<file path="src/rtl/io_channel_bank_pkg.sv">
`default_nettype none
// ----------------------------------------------------------------------------
// io_pkg : shared types and constants for io_channel_bank.        Rev 1.0
// ----------------------------------------------------------------------------
package io_pkg;

   typedef logic [14:0] io_word_t;

   localparam logic [2:0] CH_TX     = 3'd4;
   localparam logic [2:0] CH_RX     = 3'd5;
   localparam logic [2:0] CH_STATUS = 3'd6;
   localparam logic [2:0] CH_DISC   = 3'd7;

   localparam int ST_CNT_LSB = 0;
   localparam int ST_CNT_MSB = 3;
   localparam int ST_EMPTY   = 4;
   localparam int ST_FULL    = 5;
   localparam int ST_RX_FULL = 6;
   localparam int ST_OVF     = 7;

   function automatic io_word_t pack_status(input logic ovf, input logic rx_full,
                                            input logic full, input logic empty,
                                            input logic [3:0] cnt);
      io_word_t s;
      s = '0;
      s[ST_OVF]                = ovf;
      s[ST_RX_FULL]            = rx_full;
      s[ST_FULL]               = full;
      s[ST_EMPTY]              = empty;
      s[ST_CNT_MSB:ST_CNT_LSB] = cnt;
      return s;
   endfunction

endpackage
`default_nettype wire

</file>
<file path="src/rtl/io_channel_bank_if.sv">
`default_nettype none
// ----------------------------------------------------------------------------
// io_channel_bank_if : core bus plus TX/RX device handshakes.     Rev 1.0
// ----------------------------------------------------------------------------
interface io_channel_bank_if;
   import io_pkg::*;

   logic [2:0] IO_read_sel;
   logic       IO_read_en;
   logic [2:0] IO_write_sel;
   io_word_t   IO_write_data;
   logic       IO_write_en;
   io_word_t   IO_read_data;
   io_word_t   out_data;
   logic       out_valid;
   logic       out_ready;
   io_word_t   in_data;
   logic       in_valid;
   logic       in_ready;

   modport master (
      output IO_read_sel, IO_read_en, IO_write_sel, IO_write_data, IO_write_en,
      output out_ready, in_data, in_valid,
      input  IO_read_data, out_data, out_valid, in_ready
   );

   modport slave (
      input  IO_read_sel, IO_read_en, IO_write_sel, IO_write_data, IO_write_en,
      input  out_ready, in_data, in_valid,
      output IO_read_data, out_data, out_valid, in_ready
   );

endinterface
`default_nettype wire

</file>
<file path="src/rtl/io_channel_bank_fifo.sv">
`default_nettype none
// ----------------------------------------------------------------------------
// io_fifo : TX FIFO, power-of-2 DEPTH, head zeroed while empty.   Rev 1.0
// ----------------------------------------------------------------------------
module io_fifo
   import io_pkg::*;
#(
   parameter int DEPTH = 4
) (
   input  logic                         clock,
   input  logic                         reset,
   input  logic                         push,
   input  logic                         pop,
   input  io_word_t                     push_data,
   output logic                         full,
   output logic                         empty,
   output logic [$clog2(DEPTH+1)-1:0]   count,
   output io_word_t                     head
);
   localparam int AW = $clog2(DEPTH);
   localparam int CW = $clog2(DEPTH + 1);
   localparam logic [CW-1:0] c_FULL = CW'(DEPTH);

   io_word_t        r_mem [DEPTH];
   logic [AW-1:0]   r_wr_ptr;
   logic [AW-1:0]   r_rd_ptr;
   logic [CW-1:0]   r_count;
   logic            w_do_push;
   logic            w_do_pop;

   assign full      = (r_count == c_FULL);
   assign empty     = (r_count == '0);
   assign count     = r_count;
   assign head      = empty ? '0 : r_mem[r_rd_ptr];

   // A full FIFO still accepts a push when the head leaves in the same cycle.
   assign w_do_push = push && (!full || pop);
   assign w_do_pop  = pop && !empty;

   always_ff @(posedge clock) begin
      if (w_do_push) begin
         r_mem[r_wr_ptr] <= push_data;
      end
   end

   always_ff @(posedge clock or posedge reset) begin
      if (reset) begin
         r_wr_ptr <= '0;
         r_rd_ptr <= '0;
         r_count  <= '0;
      end else begin
         if (w_do_push) begin
            r_wr_ptr <= r_wr_ptr + 1'b1;
         end
         if (w_do_pop) begin
            r_rd_ptr <= r_rd_ptr + 1'b1;
         end
         case ({w_do_push, w_do_pop})
            2'b10:   r_count <= r_count + 1'b1;
            2'b01:   r_count <= r_count - 1'b1;
            default: r_count <= r_count;
         endcase
      end
   end

endmodule
`default_nettype wire

</file>
<file path="src/rtl/io_channel_bank.sv">
`default_nettype none
// ----------------------------------------------------------------------------
// io_channel_bank : 8-channel I/O bank (latches, TX FIFO, RX, STATUS, DISC).
// Define IO_DISCRETE_SYNC_EN for a 2-flop discrete synchronizer.   Rev 1.0
// ----------------------------------------------------------------------------
module io_channel_bank
   import io_pkg::*;
#(
   parameter int FIFO_DEPTH = 4
) (
   input  logic              clock,
   input  logic              reset,
   input  io_word_t          discrete_in,
   io_channel_bank_if.slave  bus
);
   localparam int CW = $clog2(FIFO_DEPTH + 1);

   io_word_t        r_lat [4];
   io_word_t        r_rx_data;
   logic            r_rx_full;
   logic            r_ovf;
   io_word_t        r_disc;

   logic            w_wr_latch;
   logic            w_push;
   logic            w_pop;
   logic            w_push_drop;
   logic            w_ovf_clr;
   logic            w_rx_clr;
   logic            w_capture;
   logic            w_fifo_full;
   logic            w_fifo_empty;
   logic [CW-1:0]   w_count;
   logic [CW+3:0]   w_cnt_ext;
   logic [3:0]      w_cnt_field;
   io_word_t        w_head;
   io_word_t        w_status;
   io_word_t        w_read_data;

   assign w_wr_latch  = bus.IO_write_en && !bus.IO_write_sel[2];
   assign w_push      = bus.IO_write_en && (bus.IO_write_sel == CH_TX);
   assign w_pop       = bus.out_ready && !w_fifo_empty;
   assign w_push_drop = w_push && w_fifo_full && !w_pop;
   assign w_ovf_clr   = bus.IO_write_en && (bus.IO_write_sel == CH_STATUS) && bus.IO_write_data[0];
   assign w_rx_clr    = bus.IO_read_en && (bus.IO_read_sel == CH_RX);
   assign w_capture   = bus.in_valid && !r_rx_full;

   assign bus.out_data  = w_head;
   assign bus.out_valid = !w_fifo_empty;
   assign bus.in_ready  = !r_rx_full;

   io_fifo #(
      .DEPTH     (FIFO_DEPTH)
   ) u_tx_fifo (
      .clock     (clock),
      .reset     (reset),
      .push      (w_push),
      .pop       (w_pop),
      .push_data (bus.IO_write_data),
      .full      (w_fifo_full),
      .empty     (w_fifo_empty),
      .count     (w_count),
      .head      (w_head)
   );

   always_ff @(posedge clock or posedge reset) begin
      if (reset) begin
         for (int i = 0; i < 4; i++) begin
            r_lat[i] <= '0;
         end
      end else if (w_wr_latch) begin
         r_lat[bus.IO_write_sel[1:0]] <= bus.IO_write_data;
      end
   end

   // Overflow set beats a same-cycle software clear; RX clear beats capture.
   always_ff @(posedge clock or posedge reset) begin
      if (reset) begin
         r_ovf     <= 1'b0;
         r_rx_full <= 1'b0;
         r_rx_data <= '0;
      end else begin
         if (w_push_drop) begin
            r_ovf <= 1'b1;
         end else if (w_ovf_clr) begin
            r_ovf <= 1'b0;
         end
         if (w_rx_clr) begin
            r_rx_full <= 1'b0;
         end else if (w_capture) begin
            r_rx_full <= 1'b1;
            r_rx_data <= bus.in_data;
         end
      end
   end

`ifdef IO_DISCRETE_SYNC_EN
   io_word_t r_disc_meta;

   always_ff @(posedge clock or posedge reset) begin
      if (reset) begin
         r_disc_meta <= '0;
         r_disc      <= '0;
      end else begin
         r_disc_meta <= discrete_in;
         r_disc      <= r_disc_meta;
      end
   end
`else
   always_ff @(posedge clock or posedge reset) begin
      if (reset) begin
         r_disc <= '0;
      end else begin
         r_disc <= discrete_in;
      end
   end
`endif

   // Count field saturates at 15 for deeper FIFOs.
   assign w_cnt_ext   = {4'b0000, w_count};
   assign w_cnt_field = (|w_cnt_ext[CW+3:4]) ? 4'hF : w_cnt_ext[3:0];
   assign w_status    = pack_status(r_ovf, r_rx_full, w_fifo_full, w_fifo_empty, w_cnt_field);

   always_comb begin
      w_read_data = '0;
      case (bus.IO_read_sel)
         3'd0, 3'd1, 3'd2, 3'd3: w_read_data = r_lat[bus.IO_read_sel[1:0]];
         CH_TX:                  w_read_data = '0;
         CH_RX:                  w_read_data = r_rx_full ? r_rx_data : '0;
         CH_STATUS:              w_read_data = w_status;
         CH_DISC:                w_read_data = r_disc;
         default:                w_read_data = '0;
      endcase
   end

   assign bus.IO_read_data = w_read_data;

endmodule
`default_nettype wire

</file>
<file path="src/flat_wrapper.sv">
// flat-port wrapper written by rule: the top's interface ports become plain ports
module io_channel_bank_flat import io_pkg::*;
#(
   parameter int FIFO_DEPTH = 4
)
  (clock, reset, discrete_in, bus_IO_read_sel, bus_IO_read_en, bus_IO_write_sel, bus_IO_write_data, bus_IO_write_en, bus_out_ready, bus_in_data, bus_in_valid, bus_IO_read_data, bus_out_data, bus_out_valid, bus_in_ready);
  io_channel_bank_if bus_i ();
  input  logic clock;
  input  logic reset;
  input  io_word_t discrete_in;
  input wire logic [$bits(bus_i.IO_read_sel)-1:0] bus_IO_read_sel;
  input wire logic [$bits(bus_i.IO_read_en)-1:0] bus_IO_read_en;
  input wire logic [$bits(bus_i.IO_write_sel)-1:0] bus_IO_write_sel;
  input wire logic [$bits(bus_i.IO_write_data)-1:0] bus_IO_write_data;
  input wire logic [$bits(bus_i.IO_write_en)-1:0] bus_IO_write_en;
  input wire logic [$bits(bus_i.out_ready)-1:0] bus_out_ready;
  input wire logic [$bits(bus_i.in_data)-1:0] bus_in_data;
  input wire logic [$bits(bus_i.in_valid)-1:0] bus_in_valid;
  output wire logic [$bits(bus_i.IO_read_data)-1:0] bus_IO_read_data;
  output wire logic [$bits(bus_i.out_data)-1:0] bus_out_data;
  output wire logic [$bits(bus_i.out_valid)-1:0] bus_out_valid;
  output wire logic [$bits(bus_i.in_ready)-1:0] bus_in_ready;
  assign bus_i.IO_read_sel = bus_IO_read_sel;
  assign bus_i.IO_read_en = bus_IO_read_en;
  assign bus_i.IO_write_sel = bus_IO_write_sel;
  assign bus_i.IO_write_data = bus_IO_write_data;
  assign bus_i.IO_write_en = bus_IO_write_en;
  assign bus_i.out_ready = bus_out_ready;
  assign bus_i.in_data = bus_in_data;
  assign bus_i.in_valid = bus_in_valid;
  assign bus_IO_read_data = bus_i.IO_read_data;
  assign bus_out_data = bus_i.out_data;
  assign bus_out_valid = bus_i.out_valid;
  assign bus_in_ready = bus_i.in_ready;
  io_channel_bank #(.FIFO_DEPTH(FIFO_DEPTH)) u_core (.clock(clock), .reset(reset), .discrete_in(discrete_in), .bus(bus_i));
endmodule
</file>
<file path="config.mk">
export PLATFORM = ihp-sg13g2
export DESIGN_NAME = io_channel_bank_flat
export DESIGN_NICKNAME = d
export VERILOG_FILES = /design/src/rtl/io_channel_bank_pkg.sv /design/src/rtl/io_channel_bank_if.sv /design/src/rtl/io_channel_bank_fifo.sv /design/src/rtl/io_channel_bank.sv /design/src/flat_wrapper.sv
export SDC_FILE = /design/constraint.sdc
export NUM_CORES = 1
export LEC_CHECK = 0
export ABC_AREA = 1
export ABC_CLOCK_PERIOD_IN_PS = 3300
export BUFFER_PORTS_ARGS = -buffer_cell sg13g2_buf_1
export CORE_MARGIN = 22
export CORE_UTILIZATION = 35
export CTS_BUF_LIST = sg13g2_buf_16
export DETAILED_ROUTE_END_ITERATION = 8
export PLACE_DENSITY = 0.57
export SYNTH_ARGS = -nofsm -noshare
export SYNTH_HDL_FRONTEND = slang
export SYNTH_SLANG_ARGS = --single-unit
</file>
<file path="constraint.sdc">
create_clock -name clock -period 3.3 [get_ports clock]
set_clock_uncertainty 0.05 [all_clocks]
set_input_delay 0.33 -clock clock [delete_from_list [all_inputs] [get_ports clock]]
set_output_delay 0.33 -clock clock [all_outputs]
set_load 0.1 [all_outputs]
</file>
Yosys cells after proc, flatten, opt, wreduce, memory -nomap -nowiden
Memories as Yosys holds them, arrays and structs flattened.
Index checks and enable logic that the tools add are counted.
{ "word_totals": {"latch_bits": 0, "memories": 1, "reg_bits": 99, "ramBits": 60, "mem_bits_ro": 0, "wordCells": 75} }
{ "classes": {"n_lt_le_gt_ge": 3, "shifts": 0, "n_addsub": 4, "bitwise_logic": 3, "eq_ne": 12, "multipliers": 0, "muxes": 16, "div_mod_pow": 0, "n_reduce_logical": 25} }
{ "memory_table": {"columns": ["name", "depth", "width", "read_ports", "rd_ports_with_merged_regs", "write_ports", "line", "text"], "rows": [
  ["u_core.u_tx_fifo.r_mem", 4, 15, 1, 0, 1, "io_channel_bank_fifo.sv:24", "io_word_t r_mem [DEPTH];"]
]} }
{ "op_table": {"columns": ["operator", "n"], "rows": [
  ["$mux 15", 5],
  ["$pmux 15 s5", 1],
  ["$bwmux 60", 1],
  ["$bmux 15 s2", 1],
  ["$demux 15 s2", 1],
  ["$eq 3x3->1 const B", 7],
  ["$logic_and 1x1->1", 12],
  ["$eq 3x2->1 const B", 2],
  ["$ge 3x3->1 const B", 2],
  ["$logic_not 3->1", 2],
  ["$mux 1", 6],
  ["$not 2->3", 2],
  ["$pmux 3 s2", 1],
  ["$reduce_bool 2->1", 3],
  ["$logic_not 1->1", 5],
  ["$add 2x1->2 const B", 2],
  ["$reduce_or 4->1", 1],
  ["$add 3x1->3 const B", 1],
  ["$eq 3x1->1 const B", 1],
  ["$lt 3x1->1 const B", 1],
  ["$sub 3x1->3 const B", 1],
  ["$eq 2x1->1 const B", 1],
  ["$eq 2x2->1 const B", 1],
  ["$reduce_and 2->1", 1],
  ["other kinds (2)", 2]
]} }

Logic depth before layout (Yosys ltp)
Gate-level depths: netlist of the first run.
{ "depth": {"word_depth": 7, "depth_mapped": 9, "mapped_depth_nobuf": 9} }

Modules after synthesis
From an unflattened synthesis of the first run, not the netlist that was laid out.
{ "hier_totals": {"cells_unflattened": 920, "area_unflattened_um2": 14478.9} }
{ "by_module_without_submodules": {"columns": ["mod", "cells_each", "seq_area_each_um2", "instances", "area_each_um2"], "rows": [
  ["io_channel_bank", 545, 4507.0, 1, 8266.4],
  ["io_fifo", 375, 3282.2, 1, 6212.5]
]} }

Worst setup path before layout of the first run
OpenSTA, ideal clock, no wires.
{ "synth_timing": {"kind": "reg2out", "from": "register u_core.u_tx_fifo.r_count[0], in the netlist u_core.u_tx_fifo.count[0]", "to": "output bus_out_data[10]", "setup_slack_ns": 1.317, "arrival_time_ns": 1.603, "n_path_buf": 1, "stages_incl_launch_ff": 6, "cell_sequence": "dfrbpq_1 nor2_2 nand2_1 inv_1 buf_1 a21oi_1"} }
{ "synth_via": {"elab_chain_len": 2} }
{ "synth_rtl": {"columns": ["element", "line", "text"], "rows": [
  ["start, declared", "io_channel_bank_fifo.sv:27", "logic [CW-1:0] r_count;"],
  ["start signal, assigned", "io_channel_bank_fifo.sv:59", "2'b10: r_count <= r_count + 1'b1;"],
  ["start signal, assigned", "io_channel_bank_fifo.sv:60", "2'b01: r_count <= r_count - 1'b1;"],
  ["start signal, assigned", "io_channel_bank_fifo.sv:61", "default: r_count <= r_count;"],
  ["$logic_not 3->1", "io_channel_bank_fifo.sv:32", "assign empty = (r_count == '0);"],
  ["$mux 15", "io_channel_bank_fifo.sv:34", "assign head = empty ? '0 : r_mem[r_rd_ptr];"],
  ["end, declared", "flat_wrapper.sv:20", "output wire logic [$bits(bus_i.out_data)-1:0] bus_out_data;"]
]} }
No other way between the ends.

Worst setup path in the final report of the first run
{ "layout_timing": {"from": "register u_core.u_tx_fifo.r_rd_ptr[0]", "to": "output bus_out_data[11]"} }
{ "layout_via": {"elab_chain_len": 2} }
{ "layout_rtl": {"columns": ["element", "line", "text"], "rows": [
  ["start, declared", "io_channel_bank_fifo.sv:26", "logic [AW-1:0] r_rd_ptr;"],
  ["start signal, assigned", "io_channel_bank_fifo.sv:56", "r_rd_ptr <= r_rd_ptr + 1'b1;"],
  ["$mem_v2 4x15", null, null],
  ["$mux 15", "io_channel_bank_fifo.sv:34", null]
]} }
No other way between the ends.

==> results.md, run 1 <==
Die:
- The floorplan die area is 0.0572 mm2.
- The total I/O pin count is 89.
- The die boundary width is 239 um.
- The standard-cell row count is about 50.
- The floorplan step defined a core boundary enclosing 0.0376 mm2.
- The initial standard-cell utilization of the core is about 36%.
- The flow inserted 0 tap cells.
- The die is about 240 um tall.

STA:
- The tightest slew margin relative to the limit is 82.4%.
- Setup total negative slack on the finished layout was measured at 0 ns.
- Setup violations remaining at the end of the flow were counted as 0.
- The count of pins over their slew limit is 0.
- The post-route worst setup slack is 1.23 ns.
- The hold violation total from the final report is 0.
- At the pin with the least slew margin, the transition time is between 0.4 and 0.5 ns.
- Setup repair after global routing left no endpoint under its margin.
- The final critical path takes up about 63% of the cycle.
- The minimum hold slack is approximately 0.075 ns.
- The max-fanout violation count came to 1.
- For this run, the top clock speed supported by timing is roughly 0.48 GHz.
- The minimum clock period is ~2.1 ns.

Logic synthesis:
- A synthesized cell averages 17.3 um2.
- The number of synthesized register bits is between 150 and 200.
- After technology mapping, the gate count stands at 773.
- After synthesis, the cell types taking the most area are sg13g2_dfrbpq_1, sg13g2_o21ai_1, sg13g2_nand2_1.
- The number of unique standard cell types used by synthesis is 24.
- The dominant cell by count in the synthesized netlist is sg13g2_dfrbpq_1.
- In the synthesized netlist, the cells that appear most often are sg13g2_dfrbpq_1, sg13g2_o21ai_1, sg13g2_nand2_1.
- Sequential elements use between 50 and 60% of the synthesized area.
- For this run, the leading register cell type out of synthesis is sg13g2_dfrbpq_1.
- The post-synthesis instance area is 0.0133 mm2.
- The number of warnings issued by yosys is 1.
- The largest total area in the synthesized netlist belongs to sg13g2_dfrbpq_1.
- The top cell type's share of synthesized area is slightly below 60%.

Placement:
- The worst slack at placement is 1.32 ns.
- The number of instances in the placed design is 944.
- The placed wire-length estimate is 20100 um.
- The placed instances occupy a cell area of approximately 0.014 mm2.
- The number of I/O port buffers is between 80 and 90.
- The weighted congestion reported at the end of routability-driven placement is between 0.4 and 0.5.

Detailed routing:
- The routed wirelength normalized by instance count is around 26 um.
- The detailed-routing iteration count for the pre-antenna-repair pass is 4.
- The final routed DRC violation total is 0.
- Once detail routing completed, the nets flagged for antenna violations numbered 0.
- After the first detailed-routing iteration, the DRC count stood at 182.
- Across all layers, the routed design uses around 5700 vias.
- The mean number of vias per cell is around 5.8.
- The final layout contains routed wiring with a total length of between 20000 and 30000 um.

Layout:
- The core occupancy in the finished layout is between 40% and 50%.
- After routing the design area is roughly 0.017 mm2.
- Excluding fillers, the count of instances in the completed layout stands at a little under 1000.
- The total number of nets in the final design is approximately 1100.
- After filler insertion, the fill cell instance count of the layout stands at between 2000 and 2500.
- The share of layout cells above drive strength 1 is under 10%.
- The antenna cell count is 0.
- The layout overhead on the synthesized area is 24.9%.

GRT:
- The first global-routing pass estimated between 40000 and 50000 um of wire.
- The largest net degree at the start of global routing is 17.
- The initial antenna violation count was 0.
- The via count of the first global-routing pass is just over 6000.
- Across every metal layer, demand over resource in global routing totals under 10%.
- The total congestion overflow after global routing is 0.

Worst setup path:
- The highest-delay cell along the critical path is sg13g2_buf_1.
- The worst setup path is captured at a primary output.
- The dominant cell type by count on the critical path is sg13g2_buf_1.
- The cell family contributing the most delay on the critical path is buffers and inverters.
- Data arrives at the worst endpoint at between 1.5 and 2 ns.
- Walking the worst path, the cells encountered are buf_1 > buf_1 > buf_1 > o21ai_1 > a21oi_1 > buf_1.
- The combined buffer and inverter count along the critical path is 4.
- STA classifies the critical path startpoint as a register.
- For this run, the slowest stage of the critical path takes around 0.36 ns.
- The critical path required time is roughly 3 ns.
- In this run the worst path has a maximum fanout of 8.
- The category of the critical setup timing path is reg2out.

Run:
- Max-cap violations in this run came to 0.

Power and ir drop:
- The total chip power is just over 8 mW.
- Power spread over the standard cell area amounts to 493 mW/mm2.
- The peak supply drop is about 6500 uV.
- The leakage component of the power is between 1000 and 1500 nW.

CTS:
- In this run, post-CTS repair resized a total of 0 instances.
- The cell at the root of the clock tree is sg13g2_buf_16.
- The clock input transition at the sequential cells of the worst setup and hold paths is about 0.02 ns.
- In this run the number of H-tree levels came out at 5.
- The maximum clock insertion buffer count is 3.
- The clock latency on the worst-skew pair is 0.28 ns.
- The hold buffer count at CTS is 0.
- The total setup buffers inserted after CTS is 0.
- The number of clock buffers added by TritonCTS is 49.
- The number of clock sinks seen by CTS is around 160.
- TritonCTS built the clock tree.

Status:
- The run finished, with violations left.
- The final reports fail on fanout limit.

Worst hold path:
- The path class of the lowest-slack min-delay path is in2reg.
[cell families (layout without fill, tap and decap cells)]
kind of cell / count (synthesis) / after routing / share of synthesized area, %
flip-flops: 159 / 159 / 58.4
AO/OA/AOI/OAI: 244 / 244 / 17.5
buffers and inverters: 116 / 278 / 6.55
multiplexers: 16 / 16 / 2.18
XOR/XNOR: 5 / 5 / 0.544
other: 1 / 60 / 0.0544
AND/OR/NAND/NOR: 232 / 232 / 14.8
[worst paths after layout]
kind | start | to | slack, ns | cells after the start
max in group asynchronous | reset | u_core.r_lat[31]$_DFFE_PP0P_ | 2.17 | 5
max | u_core.u_tx_fifo.r_rd_ptr[0]$_DFFE_PP0P_ | bus_out_data[11] | 1.23 | 6
min in group asynchronous | reset | u_core.r_disc[1]$_DFF_PP0_ | 0.31 | 2
max reg2reg | u_core.u_tx_fifo.count[1]$_DFFE_PP0P_ | u_core.u_tx_fifo.r_mem[0][12]$_DFFE_PP_ | 1.78 | 8
min reg2reg | u_core.r_lat[52]$_DFFE_PP0P_ | u_core.r_lat[52]$_DFFE_PP0P_ | 0.23 | 2
min | discrete_in[6] | u_core.r_disc[6]$_DFF_PP0_ | 0.07 | 1
[power breakdown]
part / internal [mW] / switching, mW / total [mW]
logic: 0.447 / 1.30 / 1.75
registers: 3.36 / 0.182 / 3.54
clock network: 2.15 / 0.771 / 2.92
total: 5.95 / 2.25 / 8.21
[registers in the layout, indices dropped and copies added, names as in the netlist]
name / cells
u_core.r_rx_full: 1
u_core.r_lat: 60
u_core.u_tx_fifo.r_rd_ptr: 2
u_core.r_disc: 15
u_core.u_tx_fifo.r_wr_ptr: 2
u_core.u_tx_fifo.count: 3
u_core.u_tx_fifo.r_mem: 60
u_core.r_ovf: 1
u_core.r_rx_data: 15
[per-layer routing]
metal	track usage [%]	part of all wire [%]	routed length, um
Metal5	0	0	0
Metal4	0	1.5	384
Metal3	9.34	42	10900
Metal2	15.6	56	14600
[cells in the final DEF (no fill, tap or decap), drive strengths merged]
| cell | count |
|---|---|
| tiehi | 60 |
| nor2b | 1 |
| nand3b | 5 |
| o21ai | 152 |
| buf | 213 |
| dfrbpq | 159 |
| mux2 | 16 |
| nand2 | 149 |
| xnor2 | 5 |
| nor2 | 13 |
| a21o | 15 |
| a22oi | 29 |
| a21oi | 46 |
| nand3 | 23 |
| nor3 | 1 |
| inv | 65 |
| a221oi | 2 |
| nand2b | 40 |
[final cells by class]
| type | count | area (um2) | area share (%) |
|---|---|---|---|
| flip-flops and latches | 159 | 7790 | 46.7 |
| multi-input cells | 497 | 4670 | 28.0 |
| clock buffers | 49 | 2220 | 13.3 |
| repair buffers | 164 | 1190 | 7.14 |
| tie cells | 60 | 435 | 2.61 |
| inverters | 64 | 350 | 2.10 |
| clock inverters | 1 | 5.44 | 0.0327 |
Power figures use the tool's default switching activity.
==> inputs of run 2 (changes only) <==
--- a/config.mk
+++ b/config.mk
@@ -6,13 +6,13 @@
 export NUM_CORES = 1
 export LEC_CHECK = 0
 export ABC_AREA = 1
-export ABC_CLOCK_PERIOD_IN_PS = 3300
+export ABC_CLOCK_PERIOD_IN_PS = 1700
 export BUFFER_PORTS_ARGS = -buffer_cell sg13g2_buf_1
 export CORE_MARGIN = 22
 export CORE_UTILIZATION = 35
 export CTS_BUF_LIST = sg13g2_buf_16
 export DETAILED_ROUTE_END_ITERATION = 8
-export PLACE_DENSITY = 0.57
+export PLACE_DENSITY = 0.59
 export SYNTH_ARGS = -nofsm -noshare
 export SYNTH_HDL_FRONTEND = slang
 export SYNTH_SLANG_ARGS = --single-unit
==> constraint.sdc (replaced) <==
create_clock -name clock -period 1.7 [get_ports clock]
set_clock_uncertainty 0.05 [all_clocks]
set_input_delay 0.17 -clock clock [delete_from_list [all_inputs] [get_ports clock]]
set_output_delay 0.17 -clock clock [all_outputs]
set_load 0.1 [all_outputs]
==> run 2 against run 1 <==
The flow still finishes with violations (fanout limit). Via count up 0.45%. First-iteration DRC count is 26% higher. Global-route usage is 0.080 points higher. Count of clock-buffer cells in the layout is the same. Flip-flop and latch count did not move. Hold slack got worse by 0.050 ns. Highest routed layer is now Metal5. Cell area increased by 5.6%. Register-to-register slack lost 1.5 ns. Wire length grew 2.2%. Die area stayed put. Total power rose by 100%. Utilization increased by 2.5 points.
==> results.md, run 2 (synthesized netlist as in run 1, its figures left out) <==
Status:
- The run finished, with violations left.
- The final reports fail on fanout limit.

Detailed routing:
- Dividing the detail-routed wire length by the instance count gives roughly 26 um.
- The mean number of vias per cell is roughly 5.6.
- The final routed DRC violation total is 0.
- The first routing iteration left ~230 violations.
- The routed length on Metal4 is around 300 um.
- In the detailed route, the total length drawn on Metal3 is 10900 um.
- For this block, the via count after detailed routing is roughly 5800.
- The final layout contains routed wiring with a total length of roughly 27000 um.
- The detailed-routing iteration count for the pre-antenna-repair pass is 4.
- The post-route Metal2 wirelength is between 15000 and 20000 um.
- The detail route stage leaves a number of antenna-violating nets equal to 0.

Placement:
- The placed wire-length estimate is between 20000 and 25000 um.
- The number of instances in the placed design is 961.
- The number of I/O port buffers is between 80 and 90.
- The weighted congestion reported at the end of routability-driven placement is 0.503.
- The worst slack at placement is ~0.23 ns.
- The placed instance area is approximately 0.015 mm2.

Power and ir drop:
- The relative contribution of sequential cells to total power is a little over two fifths.
- The proportion of total power due to net switching is 26.9%.
- The internal portion of the total power is 12.0 mW.
- The part of the total power dissipated in the clock network is 34.3%.
- In this run the static leakage power is 1390 nW.
- The peak supply drop is 27000 uV.
- Overall power consumption after layout is estimated at ~16 mW.
- The analysis attributes to net switching a power of between 4 and 5 mW.
- The power density over the cells is around 940 mW/mm2.
- The share of total power in combinational logic is a little under a quarter.

Layout:
- The count of filler cells inserted in the layout is around 2200.
- The total number of nets in the final design is ~1100.
- The sequential cells in the finished layout cover a total of about 0.008 mm2.
- In the final layout, the registers with the most flip-flops are u_core.r_lat (60), u_core.u_tx_fifo.r_mem (60).
- The layout overhead on the synthesized area is 31.9%.
- The final cell area excluding filler cells is roughly 0.018 mm2.
- The antenna cell count is 0.
- The multi-input combinational cell area is around 0.0047 mm2.
- The count of cells in the finished layout, fillers not included, comes to between 1000 and 1500.
- In the layout the commonest cells are sg13g2_dfrbpq_1, sg13g2_o21ai_1, sg13g2_buf_1, sg13g2_nand2_1, sg13g2_inv_1.
- Leaving out fill and tap cells, the most frequent cell in the layout is sg13g2_dfrbpq_1.
- The share of layout cells above drive strength 1 is around 14%.

CTS:
- The total setup buffers inserted after CTS is 0.
- The clock input transition at the sequential cells of the worst setup and hold paths is 0.02 ns.
- The number of clock buffers inserted by TritonCTS is between 40 and 50.
- TritonCTS built the clock tree.
- Counting every sink on the clock net gives between 150 and 200.
- The maximum clock insertion buffer count is 3.
- The cell at the root of the clock tree is sg13g2_buf_16.
- The clock reaches the later pin of the worst-skew pair after 0.28 ns.
- The clock tree synthesis step divided the H-tree into 5 levels.

GRT:
- The initial antenna violation count was 0.
- The total congestion overflow after global routing is 0.
- The first global-routing pass estimated slightly above 40000 um of wire.
- The via count of the first global-routing pass came to between 5000 and 6000.
- The overall track demand over capacity in global routing is approximately 6.1%.
- The largest net degree at the start of global routing is 17.

Worst setup path:
- Along the worst path, the maximum fanout reaches 8.
- The element type at the critical path start is a register.
- The slowest stage of the critical path belongs to the cell sg13g2_dfrbpq_1.
- Traced cell by cell, the critical path runs through buf_1 > buf_1 > o21ai_1 > a21o_1 > a21oi_1 > buf_8.
- The worst register-to-register path begins at u_core.u_tx_fifo.count[1]$_DFFE_PP0P_.
- The kind of cell with the highest combined delay along the critical path is buffers and inverters.
- The combined buffer and inverter count along the critical path is 3.
- The signal arrival time at the worst endpoint is approximately 1.4 ns.
- The register-to-register setup slack is roughly 0.32 ns.
- For the worst setup path, the data required time is between 1 and 1.5 ns.
- The category of the critical setup timing path is reg2out.
- The largest incremental delay on the critical path is about 0.25 ns.
- The depth of the critical timing path with buffers and inverters included is 6.
- The worst setup path is captured at a primary output.
- Among the stages of the critical path, the cell type that occurs most often is sg13g2_buf_1.
- The capture point of the worst reg-to-reg path is u_core.u_tx_fifo.r_mem[3][3]$_DFFE_PP_.
- The number of cells on the worst reg-to-reg path is 10.

Worst hold path:
- Counting instances, the worst hold path has a depth of 3.
- The endpoint of the worst hold path is u_core.r_rx_full$_DFFE_PP0P_.
- The critical hold path startpoint is bus_in_valid.
- In this run the worst hold path is classified as in2reg.

STA:
- The minimum clock period is between 1.5 and 2 ns.
- The count of pins over their slew limit is 0.
- The hold violation total from the final report is 0.
- The fmax is between 0.6 and 0.7 GHz.
- The worst pin sits at a relative slew slack of 81.1%.
- Across all setup checks in the final design, the least slack found is 0.133 ns.
- Setup repair after global routing left no endpoint under its margin.
- The setup TNS is 0 ns.
- Setup violations remaining at the end of the flow were counted as 0.
- For the pin with the worst max-slew slack, the measured transition is ~0.47 ns.
- In the finished design, the share of the clock period the worst path needs comes to between 90% and 100%.
- The max-fanout violation count was 1.

Die:
- The die boundary height is roughly 240 um.
- For this design the top-level I/O count stands at 89.
- The initial standard-cell utilization of the core is between 30% and 40%.
- The total area inside the core boundary comes to between 0.03 and 0.04 mm2.
- Row generation in the floorplan step produced just over 50 rows.
- The floorplan die area is ~0.057 mm2.
- The floorplan step set the die width to about 240 um.
- The tap cell count is 0.

Run:
- The tool flagged a number of max-cap violations equal to 0.
run 2: cell types whose count changed in the layout (fill, tap and decap cells not counted), sizes merged:
| cell | delta |
|---|---|
| dlygate4sd3 | +16 |
| buf | +17 |
run 2: worst min-delay path: stages:
cell	delay, ns
sg13g2_buf_1	0.06
sg13g2_inv_1	0.03
sg13g2_a22oi_1	0.06
run 2: how the worst max path moves through the flow:
stage,startpoint,to
finish,u_core.u_tx_fifo.r_rd_ptr[1]$_DFFE_PP0P_,bus_out_data[13]
floorplan,u_core.u_tx_fifo.count[0]$_DFFE_PP0P_,bus_out_data[10]
CTS,u_core.u_tx_fifo.r_rd_ptr[0]$_DFFE_PP0P_,bus_out_data[13]
detailed placement,bus_IO_write_sel[0],u_core.u_tx_fifo.r_mem[3][3]$_DFFE_PP_
global route,u_core.u_tx_fifo.count[0]$_DFFE_PP0P_,bus_out_data[12]
global placement,bus_IO_read_sel[0],bus_IO_read_data[8]
run 2: what timing repair did:
item | 4_1_cts | 5_1_grt
gates resized for setup | 0 | 3
hold endpoints to repair | 16 | 0
endpoints found under the setup margin | 0 | 3
hold buffers | 16 | 0
run 2: power groups by stage:
stage	clock network (mW)	registers (mW)	logic, mW
after floorplan	0	6.77	2.80
after global placement	0	6.89	3.94
after detailed placement	0	6.91	3.97
after CTS	5.71	6.88	4.01
after global routing	5.88	6.96	4.26
final	5.66	6.87	3.97
run 2: metrics by stage:
stage	hold slack, ns	util (%)
6_report	0.0246	46.8
3_3_place_gp	0.204	40.2
2_1_floorplan	0.152	-
5_1_grt	0.00785	46.8
3_5_place_dp	0.204	40.2
4_1_cts	0.00217	46.8
run 2: routing by layer:
metal	part of all wire, %	track usage [%]	up-vias
Metal1	-	-	3155
Metal2	58	16.0	2552
Metal3	41	9.29	59
Metal4	1.1	0	2
Metal5	0.060	0	-
run 2: cell type report:
| type | instances | share of cell area [%] |
|---|---|---|
| Tie cell | 60 | 2.47 |
| Multi-Input combinational cell | 497 | 26.6 |
| Clock inverter | 1 | 0.0309 |
| Clock buffer | 49 | 12.6 |
| Inverter | 64 | 2.01 |
| Timing Repair Buffer | 197 | 12.0 |
| Sequential cell | 159 | 44.3 |
